## src/rtl/mci_mcu_trace_capture_ctrl.sv

```systemverilog
// MCU trace capture controller.
// Qualifies the MCU trace stream into the trace-buffer write enable.
// Either every unlocked packet passes straight through (bypass), or an
// arm/trigger/post-count state machine decides which packets are kept.
module mci_mcu_trace_capture_ctrl #(
    parameter int CNT_WIDTH = 16
) (
    input  logic                 clk,
    input  logic                 rst_b,
    input  logic                 debug_en,
    input  logic                 cfg_enable,
    input  logic                 cfg_arm,
    input  logic                 cfg_clear,
    input  logic [31:0]          cfg_trig_addr,
    input  logic [31:0]          cfg_trig_mask,
    input  logic                 cfg_trig_on_exc,
    input  logic [CNT_WIDTH-1:0] cfg_post_count,
    input  logic                 trace_valid_i,
    input  logic [31:0]          trace_addr_i,
    input  logic                 trace_exc_i,
    output logic                 trace_valid_o,
    output logic [1:0]           state_o,
    output logic                 triggered_o,
    output logic [31:0]          trig_addr_o,
    output logic [CNT_WIDTH-1:0] capture_cnt_o
);

    typedef enum logic [1:0] {
        ST_IDLE  = 2'd0,
        ST_ARMED = 2'd1,
        ST_POST  = 2'd2,
        ST_DONE  = 2'd3
    } state_t;

    localparam logic [CNT_WIDTH-1:0] CNT_ZERO = '0;
    localparam logic [CNT_WIDTH-1:0] CNT_ONE  = {{(CNT_WIDTH-1){1'b0}}, 1'b1};
    localparam logic [CNT_WIDTH-1:0] CNT_MAX  = '1;

    state_t                 state;
    logic                   triggered;
    logic [31:0]            trig_addr;
    logic [CNT_WIDTH-1:0]   capture_cnt;
    logic [CNT_WIDTH-1:0]   post_rem;

    logic                   capturing;
    logic                   addr_match;
    logic                   exc_hit;
    logic                   hit;
    logic                   write_en;

    // Trigger detection and the zero-latency write qualifier; the write is
    // always gated by the state as it stands before the clock edge.
    always_comb begin
        addr_match = (((trace_addr_i ^ cfg_trig_addr) & cfg_trig_mask) == 32'd0);
        exc_hit    = cfg_trig_on_exc & trace_exc_i;
        hit        = trace_valid_i & (addr_match | exc_hit);
        capturing  = (state == ST_ARMED) || (state == ST_POST);
        write_en   = trace_valid_i & debug_en & (~cfg_enable | capturing);
    end

    assign trace_valid_o = write_en;
    assign state_o       = state;
    assign triggered_o   = triggered;
    assign trig_addr_o   = trig_addr;
    assign capture_cnt_o = capture_cnt;

    // Capture FSM with its counters and trigger record; priority is
    // debug lock, then clear, then arm, then trigger/post-count progress.
    always_ff @(posedge clk or negedge rst_b) begin
        if (!rst_b) begin
            state       <= ST_IDLE;
            triggered   <= 1'b0;
            trig_addr   <= 32'd0;
            capture_cnt <= CNT_ZERO;
            post_rem    <= CNT_ZERO;
        end else if (!debug_en) begin
            // Locked: drop back to IDLE but keep the trigger record for readout.
            state <= ST_IDLE;
        end else if (!cfg_enable) begin
            // Bypass: FSM parked, counters and flags left as they are.
            state <= ST_IDLE;
        end else if (cfg_clear) begin
            state       <= ST_IDLE;
            triggered   <= 1'b0;
            trig_addr   <= 32'd0;
            capture_cnt <= CNT_ZERO;
            post_rem    <= CNT_ZERO;
        end else if (cfg_arm) begin
            state       <= ST_ARMED;
            triggered   <= 1'b0;
            trig_addr   <= 32'd0;
            capture_cnt <= CNT_ZERO;
            post_rem    <= CNT_ZERO;
        end else begin
            if (write_en && (capture_cnt != CNT_MAX)) begin
                capture_cnt <= capture_cnt + CNT_ONE;
            end
            case (state)
                ST_ARMED: begin
                    if (hit) begin
                        triggered <= 1'b1;
                        trig_addr <= trace_addr_i;
                        post_rem  <= cfg_post_count;
                        state     <= (cfg_post_count == CNT_ZERO) ? ST_DONE : ST_POST;
                    end
                end
                ST_POST: begin
                    if (write_en) begin
                        // The <= guard keeps post_rem from wrapping below zero.
                        if (post_rem <= CNT_ONE) begin
                            post_rem <= CNT_ZERO;
                            state    <= ST_DONE;
                        end else begin
                            post_rem <= post_rem - CNT_ONE;
                        end
                    end
                end
                default: begin
                    state <= state;
                end
            endcase
        end
    end

endmodule

```

## config.mk

```make
export PLATFORM = asap7
export DESIGN_NAME = mci_mcu_trace_capture_ctrl
export DESIGN_NICKNAME = d
export VERILOG_FILES = /design/src/rtl/mci_mcu_trace_capture_ctrl.sv
export SDC_FILE = /design/constraint.sdc
export NUM_CORES = 1
export LEC_CHECK = 0
export CAP_MARGIN = 20
export CORE_ASPECT_RATIO = 0.5
export CORE_MARGIN = 1
export CORE_UTILIZATION = 55
export CORNER = WC
export DETAILED_ROUTE_END_ITERATION = 8
export DONT_BUFFER_PORTS = 1
export PLACE_DENSITY = 0.84
export SYNTH_ARGS = -nofsm -noshare
export SYNTH_HDL_FRONTEND = slang
export SYNTH_SLANG_ARGS = --single-unit
```

## constraint.sdc

```tcl
# times in ps, capacitances in fF
create_clock -name clk -period 840 [get_ports clk]
set_clock_uncertainty 15 [all_clocks]
set_input_delay 210 -clock clk [delete_from_list [all_inputs] [get_ports clk]]
set_output_delay 210 -clock clk [all_outputs]
set_load 3 [all_outputs]
```

==> impl_metrics.csv, run 1 <==
group,metric,value,unit
synth,synthDistinctLibCells,30,
sta,maxSlewViolCount,0,
routing,wirelength,1.36,mm
synth,async_reset_ff_share,100,%
worst_setup_path,path_class,"primary input to register",
synth,dominantRegCellSynth,"DFFASRHQNx1",
pwr,vdd_drop_max,0.677,mV
worst_setup_path,worst_r2r_path_depth,7,
worst_setup_path,worstSetupEndpointType,"register",
synth,syn_area_per_cell,0.141,µm²
placed_design,place_congestion,0.574,
floorplanning,die_h,9.61,µm
worst_setup_path,worst_path_most_repeated_cell,"OR4x1",
cells_and_area,drive_above_1_share,20.3,%
clock_tree,clockRootBuffer,"BUFx4",
cells_and_area,syn2layout_area_growth,2.61,%
pwr,power-per-cell-area,1970,mW/mm²
clock_tree,post_cts_resized,0,
sta,finalHoldViolCount,0,
worst_setup_path,required,884,ps
routing,drt_first_pass_iters,4,
cells_and_area,diodes,0,
cells_and_area,finalNetCount,598,
worst_setup_path,cp.depth,8,
routing,viasPerCell,8.35,
synth,seq_area_frac_synth,39.9,%
clock_tree,tritoncts,"built",
worst_setup_path,critPathArrivalTime,694,ps
global_route,grt-ovfl-total,0,
floorplanning,rows,27,
synth,yosysWarnings,1,
synth,syn_inst,452,
clock_tree,cts.sinks,67,
clock_tree,cts_max_level,3,
clock_tree,clk_pin_slew_worst_paths,34,ps
global_route,grt_pass1_wl,2.07,mm
sta,fin_crit_sh,77.3,%
flow_run,cap_violations,0,
floorplanning,die_w,17.2,µm
worst_setup_path,worstPathMaxFanout,33,
sta,min_period,649,ps
worst_setup_path,cp_slowest_stage_delay,87,ps
placed_design,hpwlAfterDp,1.06,mm
global_route,grt_pass1_vias,4092,
global_route,grt.total_usage,10.0,%
clock_tree,post-cts-setup-buffers,0,
sta,setup_viol,0,
floorplanning,start_util,57.6,%
floorplanning,dieArea,165,µm²
routing,drt-initial-drc-count,167,
global_route,grt_max_degree,68,
floorplanning,ios,173,
routing,drt-wirelength-per-cell,2.54,µm
hold_path,min_path_type,"primary input to asynchronous set/reset pin",
routing,via_count,4475,
synth,synth_top_area_share,39.9,%
worst_setup_path,critPathLaunchType,"primary input",
sta,finalSetupTns,0,ps
pwr,leakagePower,572,nW
clock_tree,numCtsBuffers,9,
routing,postRouteAntennaNets,0,
clock_tree,cts_hold_buffers,0,
placed_design,port_buffers,0,
synth,netlist_area,63.7,µm²
synth,synthTopCellsByArea,"DFFASRHQNx1, XOR2x2, AO32x1, AO22x1, INVx1",
sta,rsz0062_at_grt,"no",
synth,ys_top_cells_by_count,"INVx1, DFFASRHQNx1, AO32x1, XOR2x2, BUFx3",
synth,synth_seq_cells,67,
sta,worst_pin_slew,196,ps
sta,slew_headroom,38.7,%
clock_tree,cts_buffer_depth,2,
worst_setup_path,crit_family,"compound AO/OA/AOI/OAI gates",
worst_setup_path,cp_num_buf_inv,1,
sta,fmax,1540,MHz
floorplanning,coreArea,111,µm²
routing,drcViolationCount,0,
outcome,status,"complete, no violations",
clock_tree,clkLatencyLatePin,91,ps
pwr,total_power,129,µW
worst_setup_path,crit_chain,"XOR2x2, AO22x1, OR4x1, OR4x1, OA21x2, NOR3x1, BUFx2, AO32x1",
synth,yosysMostFrequentCell,"INVx1",
synth,yosys.area.top_type,"DFFASRHQNx1",
worst_setup_path,critPathSlowestCell,"BUFx2",
sequential cells by signal, summed over array words and instances (netlist names):
signal	count
capture_cnt_o	16
post_rem	16
state_o	2
trig_addr_o	32
triggered_o	1
logic make-up after synthesis:
logic type	share of synthesized area, %
other	0.0687
AOI/OAI and AO/OA	24.2
DFF	39.9
xor gates and xnor gates	11.1
and+or+nand+nor	12.5
buffers and inverters	12.3
layer usage:
layer  global-route usage, %  wire [µm]
M2                      21.3        436
M3                      18.0        581
M6                         0          0
M7                         0          0
M4                      6.17        241
M5                      4.10        103
metrics by stage:
step | hold slack, ps | util (%) | worst slack, ps | cell area, µm² | std cells
3_5_place_dp | 72.0 | 57.5 | 101 | 63.6 | 520
5_1_grt | 59.5 | 59.1 | 181 | 65.4 | 536
2_1_floorplan | 67.9 | - | 165 | 66.6 | 518
4_1_cts | 63.8 | 59.1 | 199 | 65.4 | 536
3_3_place_gp | 70.0 | 57.5 | 103 | 63.6 | 520
6_report | 66.5 | 59.1 | 191 | 65.4 | 536
path summary, 6_finish.rpt:
check | slack (ps) | start | end
min | 66 | rst_b | post_rem[8]$_DFFE_PN0P_
max in group asynchronous | 701 | rst_b | trig_addr_o[1]$_DFFE_PN0P_
min in group clk | 71 | capture_cnt_o[10]$_DFFE_PN0P_ | capture_cnt_o[10]$_DFFE_PN0P_
max | 191 | cfg_trig_addr[24] | trig_addr_o[29]$_DFFE_PN0P_
max reg2reg | 219 | capture_cnt_o[2]$_DFFE_PN0P_ | capture_cnt_o[8]$_DFFE_PN0P_
min reg2reg | 71 | capture_cnt_o[10]$_DFFE_PN0P_ | capture_cnt_o[10]$_DFFE_PN0P_
cell type report:
| cell class | instances | area (µm²) |
|---|---|---|
| clock buffers | 11 | 1.30 |
| clock inverters | 5 | 0.423 |
| fillers | 577 | 45.3 |
| inverters | 72 | 3.15 |
| multi-input cells | 258 | 30.4 |
| flip-flops and latches | 67 | 25.4 |
| well taps | 54 | 1.57 |
| tie cells | 67 | 2.93 |
| repair buffers | 2 | 0.146 |
power breakdown:
group | leakage [nW] | internal (mW) | switching (mW)
combinational | 414 | 0.0147 | 0.0104
sequential | 128 | 0.0477 | 0.00369
clock | 29.1 | 0.0245 | 0.0275
total | 572 | 0.0869 | 0.0416
placed cells by master (no fill, tap or decap), types with 11 or more instances in the layout:
master / synthesis / layout
AO32x1: 35 / 35
INVx1: 72 / 72
TIEHIx1: 1 / 67
AO221x1: 18 / 18
OA21x2: 19 / 19
XNOR2x2: 11 / 11
AND3x1: 16 / 16
DFFASRHQNx1: 67 / 67
AO22x1: 26 / 26
XOR2x2: 33 / 33
AO21x1: 20 / 20
worst reg2reg max path: cells and delay by family, from the launching register on:
kind,cells,stage delay (ps)
and+or+nand+nor,5,313
AOI/OAI and AO/OA,2,140
DFF,1,125
(Power assumes the default switching activity.)
==> run 2: changes to the inputs <==
==> constraint.sdc (replaced) <==
# times in ps, capacitances in fF
create_clock -name clk -period 600 [get_ports clk]
set_clock_uncertainty 15 [all_clocks]
set_input_delay 150 -clock clk [delete_from_list [all_inputs] [get_ports clk]]
set_output_delay 150 -clock clk [all_outputs]
set_load 3 [all_outputs]
==> run 2 against run 1 <==
  * Design area rose by 1.7%
  * Worst setup slack got worse by 160 ps
  * Sequential power is 40% higher
  * Combinational power grew 45%
  * Worst hold slack worse by 61 ps
  * Critical endpoint is now capture_cnt_o[8]$_DFFE_PN0P_
==> impl_metrics.csv, run 2 (synthesis results as in run 1) <==
group,metric,value,unit
worst_setup_path,crit-reg2reg-launch,"capture_cnt_o[4]$_DFFE_PN0P_",
clock_tree,clk_pin_slew_worst_paths,35,ps
sta,fin_crit_sh,94.4,%
pwr,seq_power_share,40.3,%
clock_tree,clkLatencyLatePin,91,ps
pwr,p_int,119,µW
worst_setup_path,critPathLaunchType,"register",
pwr,p_comb_share,20.6,%
placed_design,hpwlAfterDp,1.10,mm
worst_setup_path,crit_path_start,"capture_cnt_o[4]$_DFFE_PN0P_",
clock_tree,cts.sinks,67,
global_route,grt_max_degree,68,
routing,wirelength,1.45,mm
routing,drt-wirelength-per-cell,2.64,µm
clock_tree,cts_max_level,3,
sta,fmax,1770,MHz
floorplanning,rows,27,
worst_setup_path,worstPathMaxFanout,6,
global_route,grt.total_usage,10.6,%
global_route,grt_pass1_vias,4169,
sta,whs,5.91,ps
routing,postRouteAntennaNets,0,
outcome,status,"complete, no violations",
clock_tree,cts_buffer_depth,2,
global_route,grt-ovfl-total,0,
sta,worst_pin_slew,154,ps
pwr,power-per-cell-area,2690,mW/mm²
sta,slew_headroom,51.8,%
floorplanning,die_w,17.2,µm
floorplanning,coreArea,111,µm²
pwr,leakagePower,602,nW
worst_setup_path,worst_r2r_path_depth,7,
clock_tree,tritoncts,"built",
sta,rsz0062_at_grt,"no",
cells_and_area,drive_above_1_share,22.3,%
routing,drt-initial-drc-count,161,
cells_and_area,largest_reg_flops,32,
floorplanning,ios,173,
cells_and_area,layout_common_cells,"INVx1, DFFASRHQNx1, TIEHIx1",
flow_run,cap_violations,0,
sta,finalHoldViolCount,0,
cells_and_area,syn2layout_area_growth,4.33,%
cells_and_area,diodes,0,
worst_setup_path,path_class,"register to register",
sta,maxSlewViolCount,0,
placed_design,port_buffers,0,
floorplanning,start_util,57.6,%
clock_tree,post_cts_resized,0,
cells_and_area,fin_cells,548,
floorplanning,dieArea,165,µm²
placed_design,place_congestion,0.576,
worst_setup_path,required,650,ps
pwr,pwr-share-clk,39.1,%
sta,min_period,566,ps
routing,via_count,4593,
routing,viasPerCell,8.38,
cells_and_area,fin_util,60.1,%
placed_design,place_inst,532,
clock_tree,numCtsBuffers,9,
routing,drcViolationCount,0,
clock_tree,post-cts-setup-buffers,0,
worst_setup_path,worstSetupEndpointType,"register",
global_route,grt_pass1_wl,2.20,mm
worst_setup_path,critPathArrivalTime,617,ps
pwr,p_switching,59.3,µW
pwr,vdd_drop_max,0.818,mV
hold_path,min_path_type,"primary input to asynchronous set/reset pin",
floorplanning,die_h,9.61,µm
sta,setup_viol,0,
clock_tree,cts_hold_buffers,0,
routing,drt_first_pass_iters,4,
cells_and_area,final_common_cell,"INVx1",
clock_tree,clockRootBuffer,"BUFx4",
cells_and_area,finalNetCount,610,
pwr,power.share.switching,33.1,%
[run 2: path summary, 6_finish.rpt]
kind,to,slack [ps]
min in group clk,trig_addr_o[28]$_DFFE_PN0P_,42
hold / removal,post_rem[9]$_DFFE_PN0P_,6
setup reg to reg,capture_cnt_o[8]$_DFFE_PN0P_,34
max in group asynchronous,trig_addr_o[7]$_DFFE_PN0P_,528
setup / recovery,capture_cnt_o[8]$_DFFE_PN0P_,34
hold reg to reg,capture_cnt_o[10]$_DFFE_PN0P_,71
[run 2: power by group through the flow]
stage | registers, mW | clock network [mW] | logic (mW)
floorplan | 0.0730 | 0 | 0.0341
global placement | 0.0737 | 0 | 0.0361
detailed placement | 0.0737 | 0 | 0.0365
CTS | 0.0720 | 0.0710 | 0.0365
global route | 0.0724 | 0.0743 | 0.0385
finish | 0.0722 | 0.0700 | 0.0369
[run 2: final cells by class]
class                      instances  area (µm²)
fill                             573        44.2
multi-input combinational        258        30.4
sequential                        67        25.4
inverter                          72        3.15
tie                               67        2.93
tap                               54        1.57
timing repair buffer              14        1.33
clock buffer                      11        1.20
clock inverter                     5       0.437
[run 2: through the flow]
| stage | power (mW) | worst slack, ps | setup TNS (ps) | instance area (µm²) |
|---|---|---|---|---|
| after global routing | 0.185 | 22.2 | 0 | 66.5 |
| after detailed placement | 0.110 | 13.5 | 0 | 64.8 |
| after CTS | 0.180 | 40.4 | 0 | 66.5 |
| final | 0.179 | 33.6 | 0 | 66.5 |
| after global placement | 0.110 | 15.9 | 0 | 64.8 |
| after floorplan | 0.107 | -13.7 | -411 | 66.6 |
[run 2: routing by layer]
layer	track usage (%)	wire length (µm)
M5	3.94	97
M7	0	0
M6	0	0
M4	5.82	227
M3	20.1	643
M2	22.5	477
[run 2: worst max-delay path: stages, from the launching register on]
cell         delay [ps]
DFFASRHQNx1         114
OR4x1                81
OR5x1                99
OAI21x1              32
AO21x1               61
OR3x1                56
OR3x1                40
AND3x1               41
